This run uses the ASAP7 PDK with modified .lib files. The gates' delay, capacitance and power values were changed, so the results differ from those of the original ASAP7. The other PDK files (.lef, .gds, wire RC) are unchanged.

--- src/rtl/irrigation_scheduler.sv ---
// -----------------------------------------------------------------------------
// irrigation_scheduler
//   Sequences the irrigation machine through fill / run / clean and shares its
//   single tank between a sprinkler requester and a drip requester, round-robin.
//   Each run is timed in Tick units and always ends with a clean cycle.
//
//   Optional feature: define ACK_WATCHDOG_EN to bound every wait for a machine
//   status acknowledge to ACK_TIMEOUT clock cycles (sticky Timeout flag).
//
// Ports
//   Clk, Rst_n          clock (rising edge), asynchronous active-low reset
//   Tick                1-cycle timebase enable used by the run timer
//   Req_asp, Req_got    sprinkler / drip requests (levels)
//   Enchendo .. Erro    machine status inputs (filling, full, sprinkler,
//                       drip, cleaning, error)
//   Bs, Vs, L           sprinkler / drip / clean commands to the machine
//   Grant_asp/got       requester currently owns the tank
//   Busy, Done, Fault   not idle / 1-cycle run-complete pulse / in fault
//   Timeout             sticky watchdog flag (constant 0 without the macro)
//   Remaining           Ticks left in the current run, 0 outside RUN
// -----------------------------------------------------------------------------
module irrigation_scheduler #(
    parameter int TW          = 8,
    parameter int ASP_TICKS   = 10,
    parameter int GOT_TICKS   = 20,
    parameter int ACK_TIMEOUT = 16
) (
    input  logic          Clk,
    input  logic          Rst_n,
    input  logic          Tick,
    input  logic          Req_asp,
    input  logic          Req_got,
    input  logic          Enchendo,
    input  logic          Cheio,
    input  logic          Aspersao,
    input  logic          Gotejamento,
    input  logic          Limpando,
    input  logic          Erro,
    output logic          Bs,
    output logic          Vs,
    output logic          L,
    output logic          Grant_asp,
    output logic          Grant_got,
    output logic          Busy,
    output logic          Done,
    output logic          Fault,
    output logic          Timeout,
    output logic [TW-1:0] Remaining
);

    typedef enum logic [2:0] {
        S_IDLE, S_WAIT_FULL, S_GNT, S_RUN, S_STOP, S_CLEAN, S_FAULT
    } state_t;

    // A zero-length run would never see Remaining==1, so it is stretched to 1.
    localparam logic [TW-1:0] ASP_LEN = (ASP_TICKS == 0) ? TW'(1) : TW'(ASP_TICKS);
    localparam logic [TW-1:0] GOT_LEN = (GOT_TICKS == 0) ? TW'(1) : TW'(GOT_TICKS);

    state_t        state_q, state_d;
    logic          owner_got_q, owner_got_d;   // 1: drip owns the tank
    logic          last_got_q, last_got_d;     // rr pointer, 1: drip granted last
    logic [TW-1:0] rem_q, rem_d;
    logic          done_q, done_d;
    logic          bs_q, bs_d, vs_q, vs_d, l_q, l_d;
    logic          gnt_asp_q, gnt_asp_d, gnt_got_q, gnt_got_d;
    logic          busy_q, busy_d, fault_q, fault_d;
    logic          ack;
    logic          run_cmd, owns_tank;

`ifdef ACK_WATCHDOG_EN
    localparam int WDW = $clog2(ACK_TIMEOUT + 1);
    localparam logic [WDW-1:0] WD_LAST = WDW'(ACK_TIMEOUT - 1);
    logic [WDW-1:0] wd_q, wd_d;
    logic           timeout_q, timeout_d;
    logic           waiting;
`endif

    always_comb begin
        // NOTE: every variable gets a default before any branch, so no path
        // leaves one unassigned and no latch is inferred.
        state_d     = state_q;
        owner_got_d = owner_got_q;
        last_got_d  = last_got_q;
        rem_d       = rem_q;
        done_d      = 1'b0;
        ack         = owner_got_q ? Gotejamento : Aspersao;
`ifdef ACK_WATCHDOG_EN
        wd_d        = '0;
        timeout_d   = timeout_q;
        waiting     = (state_q == S_WAIT_FULL) || (state_q == S_GNT) ||
                      (state_q == S_STOP)      || (state_q == S_CLEAN);
`endif

        if (Erro && (state_q != S_IDLE) && (state_q != S_FAULT)) begin
            state_d    = S_FAULT;
            // Undo the grant so the interrupted requester is served first.
            last_got_d = !owner_got_q;
        end else begin
            case (state_q)
                S_IDLE: begin
                    if (!Erro && (Req_asp || Req_got)) begin
                        // Drip wins only if asp is absent or asp was served last.
                        owner_got_d = Req_got && (!Req_asp || !last_got_q);
                        last_got_d  = owner_got_d;
                        state_d     = S_WAIT_FULL;
                    end
                end
                S_WAIT_FULL: if (Cheio) state_d = S_GNT;
                S_GNT: begin
                    // Loading here means a Tick in this cycle is never counted.
                    if (ack) begin
                        state_d = S_RUN;
                        rem_d   = owner_got_q ? GOT_LEN : ASP_LEN;
                    end
                end
                S_RUN: begin
                    if (Tick) begin
                        if (rem_q == TW'(1)) state_d = S_STOP;
                        else                 rem_d   = rem_q - TW'(1);
                    end
                end
                S_STOP:  if (Limpando) state_d = S_CLEAN;
                S_CLEAN: begin
                    if (!Limpando && Enchendo) begin
                        state_d = S_IDLE;
                        done_d  = 1'b1;
                    end
                end
                S_FAULT: if (!Erro) state_d = S_IDLE;
                default: state_d = S_IDLE;
            endcase
`ifdef ACK_WATCHDOG_EN
            // Cycle count restarts on every state change.
            if (waiting && (state_d == state_q)) begin
                if (wd_q == WD_LAST) begin
                    state_d    = S_FAULT;
                    timeout_d  = 1'b1;
                    last_got_d = !owner_got_q;
                end else begin
                    wd_d = wd_q + WDW'(1);
                end
            end
`endif
        end

        if (state_d != S_RUN) rem_d = '0;

        // Outputs are decoded from the next state so they register in step.
        run_cmd   = (state_d == S_GNT) || (state_d == S_RUN);
        owns_tank = (state_d != S_IDLE) && (state_d != S_FAULT);
        bs_d      = run_cmd && !owner_got_d;
        vs_d      = run_cmd && owner_got_d;
        l_d       = (state_d == S_STOP);
        gnt_asp_d = owns_tank && !owner_got_d;
        gnt_got_d = owns_tank && owner_got_d;
        busy_d    = (state_d != S_IDLE);
        fault_d   = (state_d == S_FAULT);
    end

    // NOTE: sequential state uses non-blocking assignments only, so every flop
    // samples pre-edge values regardless of process ordering.
    always_ff @(posedge Clk or negedge Rst_n) begin
        if (!Rst_n) begin
            state_q     <= S_IDLE;
            owner_got_q <= 1'b0;
            last_got_q  <= 1'b1;
            rem_q       <= '0;
            done_q      <= 1'b0;
            bs_q        <= 1'b0;
            vs_q        <= 1'b0;
            l_q         <= 1'b0;
            gnt_asp_q   <= 1'b0;
            gnt_got_q   <= 1'b0;
            busy_q      <= 1'b0;
            fault_q     <= 1'b0;
        end else begin
            state_q     <= state_d;
            owner_got_q <= owner_got_d;
            last_got_q  <= last_got_d;
            rem_q       <= rem_d;
            done_q      <= done_d;
            bs_q        <= bs_d;
            vs_q        <= vs_d;
            l_q         <= l_d;
            gnt_asp_q   <= gnt_asp_d;
            gnt_got_q   <= gnt_got_d;
            busy_q      <= busy_d;
            fault_q     <= fault_d;
        end
    end

`ifdef ACK_WATCHDOG_EN
    always_ff @(posedge Clk or negedge Rst_n) begin
        if (!Rst_n) begin
            wd_q      <= '0;
            timeout_q <= 1'b0;
        end else begin
            wd_q      <= wd_d;
            timeout_q <= timeout_d;
        end
    end
    assign Timeout = timeout_q;
`else
    assign Timeout = 1'b0;
`endif

    assign Bs        = bs_q;
    assign Vs        = vs_q;
    assign L         = l_q;
    assign Grant_asp = gnt_asp_q;
    assign Grant_got = gnt_got_q;
    assign Busy      = busy_q;
    assign Done      = done_q;
    assign Fault     = fault_q;
    assign Remaining = rem_q;

endmodule

--- config.mk ---
export PLATFORM = asap7
export DESIGN_NAME = irrigation_scheduler
export DESIGN_NICKNAME = d
export VERILOG_FILES = /design/src/rtl/irrigation_scheduler.sv
export SDC_FILE = /design/constraint.sdc
export NUM_CORES = 1
export LEC_CHECK = 0
export BC_NLDM_LIB_FILES = /design/modified/asap7sc7p5t_AO_RVT_FF_nldm_211120.lib /design/modified/asap7sc7p5t_INVBUF_RVT_FF_nldm_220122.lib /design/modified/asap7sc7p5t_OA_RVT_FF_nldm_211120.lib /design/modified/asap7sc7p5t_SIMPLE_RVT_FF_nldm_211120.lib /design/modified/asap7sc7p5t_SEQ_RVT_FF_nldm_220123.lib
export BUFFER_PORTS_ARGS = -buffer_cell BUFx2_ASAP7_75t_R
export CAP_MARGIN = 25
export CORE_MARGIN = 1
export CORE_UTILIZATION = 57
export CORNER = BC
export CTS_BUF_LIST = BUFx8_ASAP7_75t_R
export DETAILED_ROUTE_END_ITERATION = 8
export GPL_TIMING_DRIVEN = 0
export PLACE_DENSITY = 0.9
export SLEW_MARGIN = 20
export SYNTH_ARGS = -nofsm -noshare
export SYNTH_HDL_FRONTEND = slang
export SYNTH_SLANG_ARGS = --single-unit
--- constraint.sdc ---
# times in ps, capacitances in fF
create_clock -name Clk -period 400 [get_ports Clk]
set_clock_uncertainty 20 [all_clocks]
set_input_delay 60 -clock Clk [delete_from_list [all_inputs] [get_ports Clk]]
set_output_delay 60 -clock Clk [all_outputs]
set_load 5 [all_outputs]
--- asap7_excerpts/config.mk ---
# Excerpt of asap7/config.mk
# A value set with ?= is a default, which the design's own settings replace.
export DONT_USE_CELLS          = *x1p*_ASAP7* *xp*_ASAP7*
export DONT_USE_CELLS          += SDF* ICG*
export IO_PLACER_H             ?= M4
export IO_PLACER_V             ?= M5
export PLACE_DENSITY ?= 0.60
export MIN_ROUTING_LAYER       ?= M2
export MIN_CLK_ROUTING_LAYER   ?= M4
export MAX_ROUTING_LAYER       ?= M7
--- asap7_excerpts/tech.lef ---
# Excerpt of asap7/lef/asap7_tech_1x_201209.lef
LAYER M1
  TYPE ROUTING ;
  DIRECTION VERTICAL ;
  PITCH 0.036 ;
  WIDTH 0.018 ;
END M1
LAYER M2
  TYPE ROUTING ;
  DIRECTION HORIZONTAL ;
  WIDTH 0.018 ;
  PITCH 0.045 0.036 ;
END M2
LAYER M3
  TYPE ROUTING ;
  DIRECTION VERTICAL ;
  PITCH 0.036 ;
  WIDTH 0.018 ;
END M3
LAYER M4
  TYPE ROUTING ;
  DIRECTION HORIZONTAL ;
  PITCH 0.048 ;
  WIDTH 0.024 ;
END M4
LAYER M5
  TYPE ROUTING ;
  DIRECTION VERTICAL ;
  PITCH 0.048 ;
  WIDTH 0.024 ;
END M5
LAYER M6
  TYPE ROUTING ;
  DIRECTION HORIZONTAL ;
  PITCH 0.064 ;
  WIDTH 0.032 ;
END M6
LAYER M7
  TYPE ROUTING ;
  DIRECTION VERTICAL ;
  PITCH 0.064 ;
  WIDTH 0.032 ;
  TYPE ROUTING ;
  DIRECTION VERTICAL ;
END M7
# Excerpt of asap7/lef/asap7sc7p5t_28_R_1x_220121a.lef
SITE asap7sc7p5t
  CLASS CORE ;
  SIZE 0.054 BY 0.270 ;
END asap7sc7p5t
--- asap7_excerpts/setRC.tcl ---
# Excerpt of asap7/setRC.tcl
# Resistance in kohm and capacitance in fF, per um of wire. Final timing uses extracted values instead.
set_layer_rc -layer M2 -resistance 4.62311E-02 -capacitance 1.84542E-01
set_layer_rc -layer M3 -resistance 3.63251E-02 -capacitance 1.53955E-01
set_layer_rc -layer M4 -resistance 2.03083E-02 -capacitance 1.89434E-01
set_layer_rc -layer M5 -resistance 1.93005E-02 -capacitance 1.71593E-01
set_layer_rc -layer M6 -resistance 1.18619E-02 -capacitance 1.76146E-01
set_layer_rc -layer M7 -resistance 1.25311E-02 -capacitance 1.47030E-01
set_wire_rc -signal -resistance 3.23151E-02 -capacitance 1.73323E-01
set_wire_rc -clock -resistance 5.13971E-02 -capacitance 1.44549E-01
--- asap7_excerpts/modified/cells.lib ---
/* modified .lib (not the original values) */
/* Excerpt of the modified library that the flow read. Cells: for some kinds of gate, the type with
   the most total area after synthesis (run 1). Some cells of the worst setup path after synthesis
   (run 1) are included. Delay tables are given for some arcs of that path, cut to the rows and
   columns near its slews and loads. Of an arc's conditions, only those that set its delay on the
   path are kept. The other tables are samples, cut to their first index points. All files have the
   units and conditions of the first. Other cells, attributes and tables are omitted. */
/* /design/modified/asap7sc7p5t_AO_RVT_FF_nldm_211120.lib (modified) */
library (asap7sc7p5t_AO_RVT_FF_nldm_211120) {
  delay_model : table_lookup;
  capacitive_load_unit (1,ff);
  leakage_power_unit : "1pW";
  time_unit : "1ps";
  voltage_unit : "1V";
  input_threshold_pct_fall : 50;
  input_threshold_pct_rise : 50;
  nom_voltage : 0.77;
  output_threshold_pct_fall : 50;
  output_threshold_pct_rise : 50;
  slew_lower_threshold_pct_fall : 10;
  slew_lower_threshold_pct_rise : 10;
  slew_upper_threshold_pct_fall : 90;
  slew_upper_threshold_pct_rise : 90;
  lu_table_template (delay_template_7x7_x1) {
    variable_1 : input_net_transition;
    variable_2 : total_output_net_capacitance;
  }
  cell (AO21x1_ASAP7_75t_R) {
    area : 0.08748;
    leakage_power () {
      value : 36.9068;
    }
    pin (Y) {
      direction : output;
      function : "(A1 * A2) + (B)";
      max_capacitance : 46.08;
      timing () {
        related_pin : "A1";
        timing_sense : positive_unate;
        timing_type : combinational;
        cell_rise (delay_template_7x7_x1) {
          index_1 ("5, 10");
          index_2 ("0.72, 1.44");
          values ( \
            "18.4582, 21.8634", \
            "19.7725, 23.1833" \
          );
        }
      }
    }
    pin (A1) {
      direction : input;
      capacitance : 0.477406;
      rise_capacitance : 0.477406;
      fall_capacitance : 0.47093;
    }
    pin (A2) {
      direction : input;
      capacitance : 0.488313;
      rise_capacitance : 0.488313;
      fall_capacitance : 0.488181;
    }
    pin (B) {
      direction : input;
      capacitance : 0.488537;
      rise_capacitance : 0.48265;
      fall_capacitance : 0.488537;
    }
  }
}
/* /design/modified/asap7sc7p5t_INVBUF_RVT_FF_nldm_220122.lib (modified) */
library (asap7sc7p5t_INVBUF_RVT_FF_nldm_211120) {
  lu_table_template (delay_template_7x7_x1) {
    variable_1 : input_net_transition;
    variable_2 : total_output_net_capacitance;
  }
  power_lut_template (power_template_7x7_x1) {
    variable_1 : input_transition_time;
    variable_2 : total_output_net_capacitance;
  }
  cell (BUFx6f_ASAP7_75t_R) {
    area : 0.1458;
    leakage_power () {
      value : 174.823;
    }
    pin (Y) {
      direction : output;
      function : "A";
      max_capacitance : 184.32;
      timing () {
        related_pin : "A";
        timing_sense : positive_unate;
        timing_type : combinational;
        cell_fall (delay_template_7x7_x1) {
          index_1 ("10, 20, 40");
          index_2 ("5.76, 11.52");
          values ( \
            "29.8184, 35.3126", \
            "35.9886, 41.3821", \
            "44.9541, 50.5977" \
          );
        }
      }
    }
    pin (A) {
      direction : input;
      capacitance : 1.35982;
      rise_capacitance : 1.35982;
      fall_capacitance : 1.35621;
    }
  }
  cell (INVx1_ASAP7_75t_R) {
    area : 0.04374;
    leakage_power () {
      value : 14.3511;
    }
    pin (Y) {
      direction : output;
      function : "!A";
      max_capacitance : 46.08;
      internal_power () {
        related_pin : "A";
        rise_power (power_template_7x7_x1) {
          index_1 ("5, 10, 20");
          index_2 ("0.72, 1.44");
          values ( \
            "0.12333, 0.127019", \
            "0.118746, 0.120966", \
            "0.120347, 0.121214" \
          );
        }
      }
    }
    pin (A) {
      direction : input;
      capacitance : 0.615344;
      rise_capacitance : 0.61531;
      fall_capacitance : 0.615344;
    }
  }
  cell (INVx5_ASAP7_75t_R) {
    area : 0.10206;
    pin (Y) {
      direction : output;
      function : "!A";
      max_capacitance : 184.32;
      timing () {
        related_pin : "A";
        timing_sense : negative_unate;
        timing_type : combinational;
        cell_rise (delay_template_7x7_x1) {
          index_1 ("10, 20, 40");
          index_2 ("2.88, 5.76");
          values ( \
            "8.68723, 11.5532", \
            "11.3346, 15.1482", \
            "15.0016, 20.0289" \
          );
        }
      }
    }
    pin (A) {
      direction : input;
      capacitance : 2.90558;
      rise_capacitance : 2.90558;
      fall_capacitance : 2.89992;
    }
  }
}
/* /design/modified/asap7sc7p5t_OA_RVT_FF_nldm_211120.lib (modified) */
library (asap7sc7p5t_OA_RVT_FF_nldm_211120) {
  lu_table_template (delay_template_7x7_x1) {
    variable_1 : input_net_transition;
    variable_2 : total_output_net_capacitance;
  }
  cell (OA211x2_ASAP7_75t_R) {
    area : 0.11664;
    pin (Y) {
      direction : output;
      function : "(A1 * B * C) + (A2 * B * C)";
      max_capacitance : 92.16;
      timing () {
        related_pin : "B";
        timing_sense : positive_unate;
        timing_type : combinational;
        when : "(A1 * A2 * C)";
        cell_fall (delay_template_7x7_x1) {
          index_1 ("5, 10");
          index_2 ("1.44, 2.88, 5.76, 11.52");
          values ( \
            "43.4705, 48.3647, 56.1389, 69.174", \
            "46.1626, 51.0512, 58.8433, 71.8748" \
          );
        }
      }
    }
    pin (A1) {
      direction : input;
      capacitance : 0.541166;
      rise_capacitance : 0.536639;
      fall_capacitance : 0.541166;
    }
    pin (A2) {
      direction : input;
      capacitance : 0.570419;
      rise_capacitance : 0.570067;
      fall_capacitance : 0.570419;
    }
    pin (B) {
      direction : input;
      capacitance : 0.437017;
      rise_capacitance : 0.437017;
      fall_capacitance : 0.430291;
    }
    pin (C) {
      direction : input;
      capacitance : 0.447261;
      rise_capacitance : 0.447261;
      fall_capacitance : 0.439142;
    }
  }
  cell (OA21x2_ASAP7_75t_R) {
    area : 0.10206;
    leakage_power () {
      value : 48.5411;
    }
    pin (Y) {
      direction : output;
      function : "(A1 * B) + (A2 * B)";
      max_capacitance : 92.16;
      timing () {
        related_pin : "A2";
        timing_sense : positive_unate;
        timing_type : combinational;
        cell_fall (delay_template_7x7_x1) {
          index_1 ("10, 20, 40");
          index_2 ("1.44, 2.88, 5.76");
          values ( \
            "31.0894, 35.2272, 42.2311", \
            "36.1893, 40.3471, 47.335", \
            "44.1631, 48.4942, 55.6512" \
          );
        }
      }
    }
    pin (A1) {
      direction : input;
      capacitance : 0.618357;
      rise_capacitance : 0.61012;
      fall_capacitance : 0.618357;
    }
    pin (A2) {
      direction : input;
      capacitance : 0.64849;
      rise_capacitance : 0.64849;
      fall_capacitance : 0.648421;
    }
    pin (B) {
      direction : input;
      capacitance : 0.636321;
      rise_capacitance : 0.636321;
      fall_capacitance : 0.629252;
    }
  }
}
/* /design/modified/asap7sc7p5t_SIMPLE_RVT_FF_nldm_211120.lib (modified) */
library (asap7sc7p5t_SIMPLE_RVT_FF_nldm_250407) {
  lu_table_template (delay_template_7x7) {
    variable_1 : input_net_transition;
    variable_2 : total_output_net_capacitance;
  }
  power_lut_template (power_template_7x7) {
    variable_1 : input_transition_time;
    variable_2 : total_output_net_capacitance;
  }
  cell (AND3x1_ASAP7_75t_R) {
    area : 0.08748;
    cell_leakage_power : 43.2031;
    leakage_power () {
      value : 43.2031;
    }
    pin (Y) {
      direction : output;
      function : "(A * B * C)";
      max_capacitance : 46.08;
      internal_power () {
        related_pin : "C";
        rise_power (power_template_7x7) {
          index_1 ("5, 10");
          index_2 ("0.72, 1.44");
          values ( \
            "0.535945, 0.550499", \
            "0.520142, 0.534539" \
          );
        }
      }
    }
    pin (A) {
      direction : input;
      capacitance : 0.574923;
      rise_capacitance : 0.574131;
      fall_capacitance : 0.574923;
    }
    pin (B) {
      direction : input;
      capacitance : 0.538953;
      rise_capacitance : 0.538953;
      fall_capacitance : 0.529123;
    }
    pin (C) {
      direction : input;
      capacitance : 0.567967;
      rise_capacitance : 0.567967;
      fall_capacitance : 0.557461;
    }
  }
  cell (AND3x2_ASAP7_75t_R) {
    area : 0.10206;
    pin (Y) {
      direction : output;
      function : "(A * B * C)";
      max_capacitance : 92.16;
      timing () {
        related_pin : "A";
        timing_sense : positive_unate;
        timing_type : combinational;
        cell_fall (delay_template_7x7) {
          index_1 ("10, 20, 40");
          index_2 ("1.44, 2.88");
          values ( \
            "14.9111, 17.2158", \
            "18.1217, 20.4505", \
            "22.5458, 25.003" \
          );
        }
      }
    }
    pin (A) {
      direction : input;
      capacitance : 0.575631;
      rise_capacitance : 0.574873;
      fall_capacitance : 0.575631;
    }
    pin (B) {
      direction : input;
      capacitance : 0.538855;
      rise_capacitance : 0.538855;
      fall_capacitance : 0.529188;
    }
    pin (C) {
      direction : input;
      capacitance : 0.568056;
      rise_capacitance : 0.568056;
      fall_capacitance : 0.557635;
    }
  }
  cell (NAND2x1_ASAP7_75t_R) {
    area : 0.08748;
    cell_leakage_power : 55.4973;
    leakage_power () {
      value : 55.4973;
    }
    pin (Y) {
      direction : output;
      function : "(!A) + (!B)";
      max_capacitance : 46.08;
      timing () {
        related_pin : "A";
        timing_sense : negative_unate;
        timing_type : combinational;
        cell_rise (delay_template_7x7) {
          index_1 ("5, 10, 20");
          index_2 ("0.72, 1.44, 2.88");
          values ( \
            "10.0039, 12.5868, 17.6076", \
            "12.1182, 14.7166, 19.7716", \
            "15.8596, 18.9513, 24.2056" \
          );
        }
      }
    }
    pin (A) {
      direction : input;
      capacitance : 0.992662;
      rise_capacitance : 0.992662;
      fall_capacitance : 0.961685;
    }
    pin (B) {
      direction : input;
      capacitance : 0.994106;
      rise_capacitance : 0.992625;
      fall_capacitance : 0.994106;
    }
  }
  cell (NOR2x1_ASAP7_75t_R) {
    area : 0.08748;
    cell_leakage_power : 24.3126;
    leakage_power () {
      value : 24.3126;
    }
    pin (Y) {
      direction : output;
      function : "(!A * !B)";
      max_capacitance : 46.08;
      timing () {
        related_pin : "A";
        timing_sense : negative_unate;
        timing_type : combinational;
        cell_rise (delay_template_7x7) {
          index_1 ("5, 10, 20");
          index_2 ("0.72, 1.44");
          values ( \
            "8.85511, 11.3205", \
            "10.4457, 12.9898", \
            "12.4948, 15.5281" \
          );
        }
      }
    }
    pin (A) {
      direction : input;
      capacitance : 0.947813;
      rise_capacitance : 0.915893;
      fall_capacitance : 0.947813;
    }
    pin (B) {
      direction : input;
      capacitance : 0.960645;
      rise_capacitance : 0.960645;
      fall_capacitance : 0.95894;
    }
  }
  cell (OR3x1_ASAP7_75t_R) {
    area : 0.08748;
    cell_leakage_power : 56.7892;
    leakage_power () {
      value : 56.7892;
    }
    pin (Y) {
      direction : output;
      function : "(A) + (B) + (C)";
      max_capacitance : 46.08;
      timing () {
        related_pin : "A";
        timing_sense : positive_unate;
        timing_type : combinational;
        cell_rise (delay_template_7x7) {
          index_1 ("5, 10");
          index_2 ("0.72, 1.44, 2.88");
          values ( \
            "12.0825, 14.6, 19.3186", \
            "13.7846, 16.3052, 21.0329" \
          );
        }
      }
    }
    pin (A) {
      direction : input;
      capacitance : 0.496808;
      rise_capacitance : 0.496808;
      fall_capacitance : 0.495875;
    }
    pin (B) {
      direction : input;
      capacitance : 0.466022;
      rise_capacitance : 0.45711;
      fall_capacitance : 0.466022;
    }
    pin (C) {
      direction : input;
      capacitance : 0.491164;
      rise_capacitance : 0.481204;
      fall_capacitance : 0.491164;
    }
  }
  cell (TIEHIx1_ASAP7_75t_R) {
    area : 0.04374;
    cell_leakage_power : 0.56215;
    leakage_power () {
      value : 0.56215;
    }
    pin (H) {
      direction : output;
      function : "1";
    }
  }
  cell (XNOR2x2_ASAP7_75t_R) {
    area : 0.16038;
    cell_leakage_power : 71.0079;
    leakage_power () {
      value : 71.0079;
    }
    pin (Y) {
      direction : output;
      function : "(A * B) + (!A * !B)";
      max_capacitance : 92.16;
      timing () {
        related_pin : "A";
        timing_sense : non_unate;
        timing_type : combinational;
        cell_rise (delay_template_7x7) {
          index_1 ("5, 10, 20");
          index_2 ("1.44, 2.88");
          values ( \
            "39.3971, 43.7051", \
            "41.5923, 45.9106", \
            "45.4345, 49.7473" \
          );
        }
      }
    }
    pin (A) {
      direction : input;
      capacitance : 1.02813;
      rise_capacitance : 1.02204;
      fall_capacitance : 1.02813;
    }
    pin (B) {
      direction : input;
      capacitance : 0.963623;
      rise_capacitance : 0.963623;
      fall_capacitance : 0.872306;
    }
  }
}
/* /design/modified/asap7sc7p5t_SEQ_RVT_FF_nldm_220123.lib (modified) */
library (asap7sc7p5t_SEQ_RVT_FF_nldm_220123) {
  lu_table_template (delay_template_7x7) {
    variable_1 : input_net_transition;
    variable_2 : total_output_net_capacitance;
  }
  power_lut_template (passive_power_template_7x1) {
    variable_1 : input_transition_time;
  }
  cell (DFFASRHQNx1_ASAP7_75t_R) {
    area : 0.37908;
    leakage_power () {
      value : 108.682;
    }
    pin (QN) {
      direction : output;
      function : "IQN";
      max_capacitance : 46.08;
      timing () {
        related_pin : "CLK";
        timing_sense : non_unate;
        timing_type : rising_edge;
        cell_fall (delay_template_7x7) {
          index_1 ("5, 10, 20");
          index_2 ("0.72, 1.44");
          values ( \
            "65.0099, 71.9844", \
            "67.7372, 74.7207", \
            "72.7251, 79.6975" \
          );
        }
      }
    }
    pin (CLK) {
      direction : input;
      capacitance : 0.548436;
      rise_capacitance : 0.548436;
      fall_capacitance : 0.548224;
      internal_power () {
        when : "(!D * !RESETN * !SETN * !QN)";
        rise_power (passive_power_template_7x1) {
          index_1 ("5, 10, 20");
          values ( \
            "0.41478, 0.408778, 0.402965" \
          );
        }
      }
    }
    pin (D) {
      direction : input;
      capacitance : 0.679538;
      rise_capacitance : 0.679538;
      fall_capacitance : 0.676357;
    }
    pin (RESETN) {
      direction : input;
      capacitance : 0.875171;
      rise_capacitance : 0.875171;
      fall_capacitance : 0.87233;
    }
    pin (SETN) {
      direction : input;
      capacitance : 1.26926;
      rise_capacitance : 1.2667;
      fall_capacitance : 1.26926;
    }
    ff (IQN,IQNN) {
      clear : "!SETN";
      clocked_on : "CLK";
      next_state : "!D";
      preset : "!RESETN";
    }
  }
}
Results with the modified .lib:
Yosys cells after proc, flatten, opt, wreduce, memory -nomap -nowiden

Cells that the tools add are included.

Flip-flop bits (word level): 21
Latch bits: 0
RAM bits: 0
ROM bits: 0
Bits of input ports: 11
Output and inout port bits: 17
Word-level logic and storage cells: 85
Memories kept: 0

Add/sub/neg operators: 1
$mul: 0
Div/mod/pow operators: 0
$lt $le $gt $ge: 0
Equality and inequality tests: 18
Shift-type cells: 0
Mux-type cells: 27
Bitwise operators: 0
Reductions and logical operators: 27

Operator list:

| kind                                                                     | count |
|---|---|
| 8-bit 2-to-1 mux                                                         | 5 |
| 3-bit 2-to-1 mux                                                         | 9 |
| 3-bit case mux with 7 select lines                                       | 1 |
| 8-bit case mux with 2 select lines                                       | 1 |
| 3-bit equality test (second input constant)                              | 5 |
| 3-bit inequality test (second input constant)                            | 5 |
| 3-bit by 2-bit equality test with 1-bit output (second input constant)   | 4 |
| 1-bit logical AND                                                        | 10 |
| 1-bit 2-to-1 mux                                                         | 10 |
| 3-bit nonzero test                                                       | 3 |
| 8-bit by 1-bit equality test with 1-bit output (second input constant)   | 1 |
| 8-bit by 1-bit subtractor with 8-bit output (second input constant)      | 1 |
| 1-bit logical NOT                                                        | 6 |
| 5-bit 2-to-1 mux                                                         | 1 |
| 5-bit AND reduction                                                      | 1 |
| 2-bit nonzero test                                                       | 2 |
| 3-bit by 1-bit equality test with 1-bit output (second input constant)   | 1 |
| 3-bit logical NOT                                                        | 1 |
| 1-bit logical OR                                                         | 3 |
| 3-bit by 2-bit inequality test with 1-bit output (second input constant) | 1 |
| 2-bit by 1-bit inequality test with 1-bit output (second input constant) | 1 |
| 2-bit AND reduction                                                      | 1 |

Depth between registers and ports, before layout

Gate-level depths: netlist (run 1).

Depth in word-level cells: 8
Gate-level depth with buffers: 8
Depth with buffers taken out: 7

Worst setup path before layout (run 1)

OpenSTA, ideal clock, no wires.

Path kind: register to register
From: reg state_q[1]
To: reg gnt_got_q, in the netlist Grant_got
Setup time: 27.1 ps
Arrival: 300.5 ps
Data required time: 352.9 ps
Setup slack: 52.4 ps
Stages on the path, launching flop included: 8
Buffers on the path: 1
Period minus slack after synthesis: 347.6 ps
Cell sequence: DFFASRHQNx1 BUFx6f AND3x2 OA211x2 OA21x2 INVx5 OA21x2 OA31x2

Elaborated cells between the ends (all ways): 27
Classes of those cells: 8 x eq/ne; 12 x mux; 7 x reduce/logical

RTL lines:

| what                            | RTL line | source |
|---|---|---|
| start: declaration              | 59       | `state_t state_q, state_d;` |
| start signal: assignment        | 177      | `state_q <= state_d;` |
| 3-bit nonzero test              | 94       | `if (Erro && (state_q != S_IDLE) && (state_q != S_FAULT)) begin` |
| 1-bit logical AND (2 in series) | 94       |  |
| 1-bit 2-to-1 mux *              | 94       |  |
| net owner_got_d                 | 60       | `logic owner_got_q, owner_got_d;` |
| 1-bit logical AND *             | 155      | `gnt_got_d = owns_tank && owner_got_d;` |
| net gnt_got_d                   | 65       | `logic gnt_asp_q, gnt_asp_d, gnt_got_q, gnt_got_d;` |
| end signal: assignment          | 186      | `gnt_got_q <= gnt_got_d;` |
| end: declaration                | 65       |  |

Mark *: on every way through the listed nets, which the timed path passes. The rest lies on a longest branch.
A chain may end at the register's enable or synchronous reset.

Final worst setup path (run 1)

From: reg state_q[0]
To: reg gnt_asp_q, in the netlist Grant_asp

Word-level cells in the longest chain between the ends: 7
Elaborated cells between the ends (all ways): 28
Classes of those cells: 8 x eq/ne; 12 x mux; 8 x reduce/logical

Ends and longest elaborated chain:

| what                                                                    | RTL line | source |
|---|---|---|
| 3-bit 2-to-1 mux or 3-bit nonzero test (tied branches)                  | 118, 94  |  |
| 3-bit 2-to-1 mux or 1-bit logical AND (tied branches)                   | 117, 94  |  |
| 3-bit case mux with 7 select lines or 1-bit logical AND (tied branches) | 99, 94   |  |
| 3-bit 2-to-1 mux                                                        | 94       |  |
| 3-bit inequality test or 3-bit nonzero test (tied branches)             | 150      | `owns_tank = (state_d != S_IDLE) && (state_d != S_FAULT);` |
| 1-bit logical AND                                                       | 150      |  |
| 1-bit logical AND *                                                     | 154      | `gnt_asp_d = owns_tank && !owner_got_d;` |
| net gnt_asp_d                                                           | 65       |  |
| end signal: assignment                                                  | 185      | `gnt_asp_q <= gnt_asp_d;` |
| end: declaration                                                        | 65       |  |

Marked as above.

Cells and area after synthesis (run 1), for the excerpt's cell types

Instances and area:

| library cell                  | count | area of all instances (µm²) |
|---|---|---|
| DFFASRHQNx1                   | 21    | 7.961 |
| INVx1                         | 24    | 1.050 |
| AND3x1                        | 11    | 0.962 |
| XNOR2x2                       | 6     | 0.962 |
| OA21x2                        | 8     | 0.816 |
| OR3x1                         | 9     | 0.787 |
| OA211x2                       | 5     | 0.583 |
| AO21x1                        | 6     | 0.525 |
| NAND2x1                       | 4     | 0.350 |
| BUFx6f                        | 2     | 0.292 |
| NOR2x1                        | 3     | 0.262 |
| AND3x2                        | 1     | 0.102 |
| INVx5                         | 1     | 0.102 |
| TIEHIx1                       | 1     | 0.044 |
| types not in the excerpt (14) | 34    | 3.572 |
| total                         | 136   | 18.371 |

Cell delays on the worst setup path before layout (run 1)

OpenSTA, ideal clock, no wires.

Path kind: register to register
Launch clock arrival: 0.0 ps

Arc by arc:

| library cell | timing arc | edges        | slew at the input (ps) | output load (fF) | arc delay (ps) |
|---|---|---|---|---|---|
| DFFASRHQNx1  | CLK to QN  | rise to fall | 0.0                    | 1.36             | 68.4 |
| BUFx6f       | A to Y     | fall to fall | 32.9                   | 7.30             | 43.3 |
| AND3x2       | A to Y     | fall to fall | 20.9                   | 1.57             | 18.5 |
| OA211x2      | B to Y     | fall to fall | 8.7                    | 3.11             | 51.0 |
| OA21x2       | A2 to Y    | fall to fall | 26.3                   | 3.46             | 44.3 |
| INVx5        | A to Y     | fall to rise | 23.4                   | 2.84             | 11.9 |
| OA21x2       | B to Y     | rise to rise | 13.8                   | 0.56             | 27.6 |
| OA31x2       | B1 to Y    | rise to rise | 10.6                   | 0.68             | 35.4 |

Arrival: 300.5 ps
Data required time: 352.9 ps
Setup slack: 52.4 ps

Results with the modified .lib:
==> qor.txt, run 1 <==
Outcome = complete, no violations
Die X = 7.68 um
H-Tree Depth = 1
Root buf cell = BUFx8
Die Height = 7.68 um
Most common cell after layout, fill and taps aside = BUFx2
Worst Reg2Reg Path Length in Cells = 7
Slew margin rel. = 56.1%
Post-CTS Setup Bufs = 0
Register area share after synthesis = 43.3%
GRT Residual Overflow = 0
First-pass GRT wire length = 585 um
R2R Setup Slk = 26 ps
Critical Path Max Stage Delay = 81 ps
Pleak = 7.21 nW
CTS Buffer Depth = 2
Final setup violating endpoints = 0
Routed wl M3 = 181 um
Synth cell types = 28
Final Hold Violating Endpoints = 0
CP cell instances = BUFx6f, INVx1, AND3x1, OA21x2, OR2x2, BUFx3, OA31x2
M4 WL post-DR = 38 um
Final worst setup slack = 26.4 ps
Total wire length = 339 um
Slew Viols, Final = 0
Yosys warns = 1
Worst vdd ir = 10.4 mV
CP Buf/Inv Count = 3
Flops & latches, synth = 21
Tightest Pin Transition = 141 ps
ANT cells = 0
Largest register FFs = 8
Syn Std Cell Area = 18.4 um2
Synth Area per Inst = 0.135 um2
CTS tree = done
Layout fillers = 153
Sink Count = 21
M2 WL = 106 um
Top-level port count = 28
Die area = 58.9 um2
Crit-path slowest cell = DFFASRHQNx1
Fin Setup TNS = 0 ps
Via-per-instance ratio = 6.04
Initial Util = 60.6%
Reg-to-reg startpoint = state_q[0]
Flip-flop and latch area = 7.96 um2
Crit path capture type = register
Initial DRC count = 28
Hpwl dp = 267 um
Skew-Pair Late Insertion Delay = 72 ps
Largest net degree at the start of global routing = 22
Vias in the first global route = 1350
Largest fanout on the critical path = 10
Footprint of the multi-input gates = 8.41 um2
RSZ-0062 raised after global routing = false
WS Path Type = reg -> reg
DR vias = 1384
TritonRoute pass-1 iters = 4
Max-cap violations = 0
Crit path time final = 374 ps
Most frequent cells in the layout = 32 x BUFx2, 24 x INVx1, 21 x DFFASRHQNx1, 21 x TIEHIx1, 11 x AND3x1
Place WS = 34.5 ps
GPL Wtd Cong = 0.460
Crit share post-route = 93.4%
Nets = 201
Share of cells above drive strength 1 = 38.6%
Area grow syn2layout = 25.9%
CP required = 431 ps
Core box area = 30.3 um2
CP delay by family, top = buffers and inverters
Port bufs = 26
Worst-path clk slew = 24 ps
Worst r2r dst = Grant_asp
Num CTS Buffers = 3
Cells after Synth = 136
Pwr Density = 22500 nW/um2
Cell row count = 20
GRT Total Usage = 7.72%
HP Class = in -> async
Drc violations = 0
Critical path arrival = 405 ps
CP Launch Type = register
Fmax = 2680 MHz
Detail Route Antenna Nets = 0
DR WL/cell = 1.48 um
worst register-to-register path: stages, from the launching register on:
cell         delay [ps]
DFFASRHQNx1          81
BUFx6f               43
INVx1                27
AND3x1               42
OA21x2               41
OR2x2                21
BUFx3                36
OA31x2               43
cells by family (layout without fill, tap and decap cells):
logic type             after synthesis  count (layout)  synth area share, %
AND/OR/NAND/NOR                     50              50                 25.6
buffers and inverters               33              66                 10.4
AO/OA/AOI/OAI                       24              24                 14.9
flip-flops                          21              21                 43.3
XOR/XNOR                             6               6                 5.24
other                                2              22                0.476
where the power goes:
group / total (W) / internal [W] / switching (W)
clock network: 0.0000700 / 0.0000428 / 0.0000272
logic: 0.000307 / 0.000161 / 0.000146
registers: 0.000143 / 0.000126 / 0.0000163
total: 0.000520 / 0.000330 / 0.000190
Yosys cell counts, drive strengths merged:
master,number,area share (%)
NOR3,1,0.87
OA21,8,4.4
NAND2,4,1.9
NAND3,1,0.87
NOR2,3,1.4
AND2,7,3.3
AOI22,1,0.79
AOI21,2,1.3
OR5,1,0.63
AND3,12,5.8
TIELO,1,0.24
AND4,9,5.0
TIEHI,1,0.24
OR2,2,0.95
BUF,7,3.7
OA31,2,2.4
OA211,5,3.2
OR3,9,4.3
OR4,1,0.56
AO21,6,2.9
XNOR2,6,5.2
INV,26,6.7
DFFASRHQN,21,43
metrics by stage:
| step | total power, W | hold slack, ps | utilization [%] | area [um2] | cells |
|---|---|---|---|---|---|
| finish | 0.000520 | 5.14 | 76.3 | 23.1 | 229 |
| global placement | 0.000444 | 61.0 | 73.6 | 22.3 | 222 |
| detailed placement | 0.000449 | 61.4 | 73.6 | 22.3 | 222 |
| CTS | 0.000520 | 5.24 | 76.3 | 23.1 | 229 |
| floorplan | 0.000402 | -5.91 | - | 19.2 | 156 |
| global route | 0.000536 | 6.86 | 76.3 | 23.1 | 229 |
what timing repair did:
item	in CTS	in global routing
hold buffers	3	0
gates resized for setup	0	0
hold endpoints to repair	22	0
worst max-delay path by stage:
stage                     from  slack (ps)  cells after the start        end
floorplan           state_q[1]          52                      7  Grant_got
global placement    state_q[0]          39                      7  Grant_asp
detailed placement  state_q[0]          35                      7  Grant_asp
CTS                 state_q[0]          28                      7  Grant_asp
global route        state_q[0]          18                      7  Grant_asp
finish              state_q[0]          26                      7  Grant_asp
per-layer routing:
| layer | vias up | GRT usage, % | share of wire [%] |
|---|---|---|---|
| M4 | 18 | 2.47 | 11 |
| M7 | - | 0 | 0 |
| M1 | 534 | - | - |
| M2 | 733 | 14.7 | 31 |
| M5 | 0 | 2.89 | 3.8 |
| M3 | 99 | 17.4 | 53 |
| M6 | 0 | 0 | 0 |
layout make-up:
| class | instances | area share [%] |
|---|---|---|
| well taps | 40 | 5.04 |
| plain buffers | 7 | 2.96 |
| tie cells | 22 | 4.16 |
| clock buffers | 3 | 2.27 |
| flip-flops and latches | 21 | 34.4 |
| multi-input cells | 80 | 36.4 |
| repair buffers | 29 | 9.14 |
| inverters | 26 | 5.30 |
| clock inverters | 1 | 0.315 |
Note: power is estimated with default switching activity, not from simulation.
==> inputs of run 2 (changes only) <==
Settings changed: GPL_TIMING_DRIVEN 0 to unset, MAX_ROUTING_LAYER set to M5.
Results with the modified .lib:
==> qor.txt, run 2 (synthesized netlist as in run 1, its figures left out) <==
CP required = 431 ps (about the same)
H-Tree Depth = 1 (unchanged)
Most common cell after layout, fill and taps aside = BUFx2
Critical path arrival = 377 ps (-28 ps)
Critical Path Max Stage Delay = 98 ps (+17 ps)
Largest net degree at the start of global routing = 22 (unchanged)
CP cell instances = AND3x2, OA211x2, OA21x2, INVx5, OA21x2, OA31x2
Final Hold Violating Endpoints = 0 (unchanged)
Worst vdd ir = 11.2 mV (+7.9%)
Largest register FFs = 8 (unchanged)
Final setup violating endpoints = 0 (unchanged)
DR vias = 1402 (+1.3%)
Place WS = 58.1 ps (+23.6 ps)
Total chip power = 0.000503 W (-3.3%)
GPL Wtd Cong = 0.527 (+15%)
Initial Util = 60.6% (unchanged)
Root buf cell = BUFx8
CTS Buffer Depth = 2 (unchanged)
Tightest Pin Transition = 142 ps (+1.59 ps)
CTS tree = done
Pleak = 6.93 nW (-4.0%)
GRT Residual Overflow = 0 (unchanged)
CP Launch Type = register
Top-level port count = 28 (unchanged)
Worst-path clk slew = 24 ps (about the same)
Max-cap violations = 0 (unchanged)
Outcome = complete, no violations
Most frequent cells in the layout = 29 x BUFx2, 25 x INVx1, 21 x DFFASRHQNx1, 21 x TIEHIx1, 11 x AND3x1
ANT cells = 0 (unchanged)
Pwr Density = 22200 nW/um2 (-1.4%)
Crit-path slowest cell = DFFASRHQNx1
Fmax = 2890 MHz (+8.0%)
Reg-to-reg startpoint = state_q[1]
Slew Viols, Final = 0 (unchanged)
R2R Setup Slk = 54 ps (+28 ps)
Nets = 197 (-2.0%)
Hpwl dp = 267 um (about the same)
Area grow syn2layout = 23.4%
Initial DRC count = 33 (+18%)
Vias in the first global route = 1350 (unchanged)
Cell row count = 20 (unchanged)
Crit path time final = 346 ps (-27.8 ps)
Slew margin rel. = 55.6% (-0.50 points)
Num CTS Buffers = 3 (unchanged)
Crit path capture type = register
Crit share post-route = 86.4% (-6.9 points)
Die Height = 7.68 um (unchanged)
RSZ-0062 raised after global routing = false
Critical Path Start = state_q[1]
GRT Total Usage = 10.0% (+2.3 points)
Core box area = 30.3 um2 (unchanged)
Fin Setup TNS = 0 ps (unchanged)
WS Path Type = reg -> reg
Final worst setup slack = 54.2 ps (+27.8 ps)
Die X = 7.68 um (unchanged)
Layout fillers = 148 (-3.3%)
Share of cells above drive strength 1 = 36.8% (-1.9 points)
Largest fanout on the critical path = 5 (-5)
Via-per-instance ratio = 6.23 (+3.1%)
Port bufs = 26 (unchanged)
HP Class = in -> async
First-pass GRT wire length = 593 um (+1.4%)
Die area = 58.9 um2 (unchanged)
Worst r2r dst = Grant_got
Worst Reg2Reg Path Length in Cells = 6 (-1)
Detail Route Antenna Nets = 0 (unchanged)
Sink Count = 21 (unchanged)
Post-CTS sizing = 0 (unchanged)
Skew-Pair Late Insertion Delay = 72 ps (about the same)
CP most frequent cell = OA21x2
Drc violations = 0 (unchanged)
Total wire length = 337 um (-0.59%)
DR WL/cell = 1.50 um (+1.2%)
Crit path to = Grant_got
TritonRoute pass-1 iters = 3 (-1)
[run 2: area by class of cell]
type	count	area, um2	share of cell area (%)
timing repair buffer	32	2.38	10.5
inverter	26	1.22	5.40
sequential	21	7.96	35.1
tie	22	0.962	4.24
tap	40	1.17	5.14
clock buffer	3	0.525	2.32
multi-input combinational	80	8.41	37.1
clock inverter	1	0.0437	0.193
[run 2: timing repair]
action | in CTS | in global routing
setup buffers | 0 | 0
hold buffers | 3 | 0
endpoints found under the hold margin | 22 | 0
[run 2: metal layers]
layer	up-vias	wire length, um	track usage, %	share of wire, %
M1	526	-	-	-
M2	760	110	16.0	33
M3	99	179	16.5	53
M4	17	34	1.98	10
M5	0	12	2.89	3.6
M6	0	0	-	0
M7	-	0	-	0
[run 2: worst min-delay path by stage]
| stage | from | end | slack [ps] | cells after the start |
|---|---|---|---|---|
| 3_3_place_gp | Rst_n | Done | 60 | 1 |
| 3_5_place_dp | Rst_n | Fault | 61 | 1 |
| 4_1_cts | Rst_n | Fault | 6 | 2 |
| 6_report | Rst_n | Done | 4 | 2 |
| 2_1_floorplan | Rst_n | last_got_q | -6 | 0 |
| 5_1_grt | Rst_n | Fault | 8 | 2 |
[run 2: metrics by stage]
step | util, % | cells | hold slack [ps] | cell area [um2]
2_1_floorplan | - | 156 | -5.91 | 19.2
3_3_place_gp | 72.2 | 218 | 60.4 | 21.9
3_5_place_dp | 72.2 | 218 | 61.1 | 21.9
4_1_cts | 74.8 | 225 | 5.56 | 22.7
5_1_grt | 74.8 | 225 | 8.05 | 22.7
6_report | 74.8 | 225 | 4.23 | 22.7
[run 2: power by group]
part	leakage [nW]	internal, W	switching [W]
clock	0.313	0.0000422	0.0000262
combinational	5.32	0.000147	0.000140
sequential	1.29	0.000126	0.0000202
total	6.93	0.000316	0.000186
[run 2: critical path, delay by kind of cell, from the launching register on]
family	cells	cell delay [ps]
flops	1	98
compound gates	4	166
simple gates	1	27
buf+inv	1	13
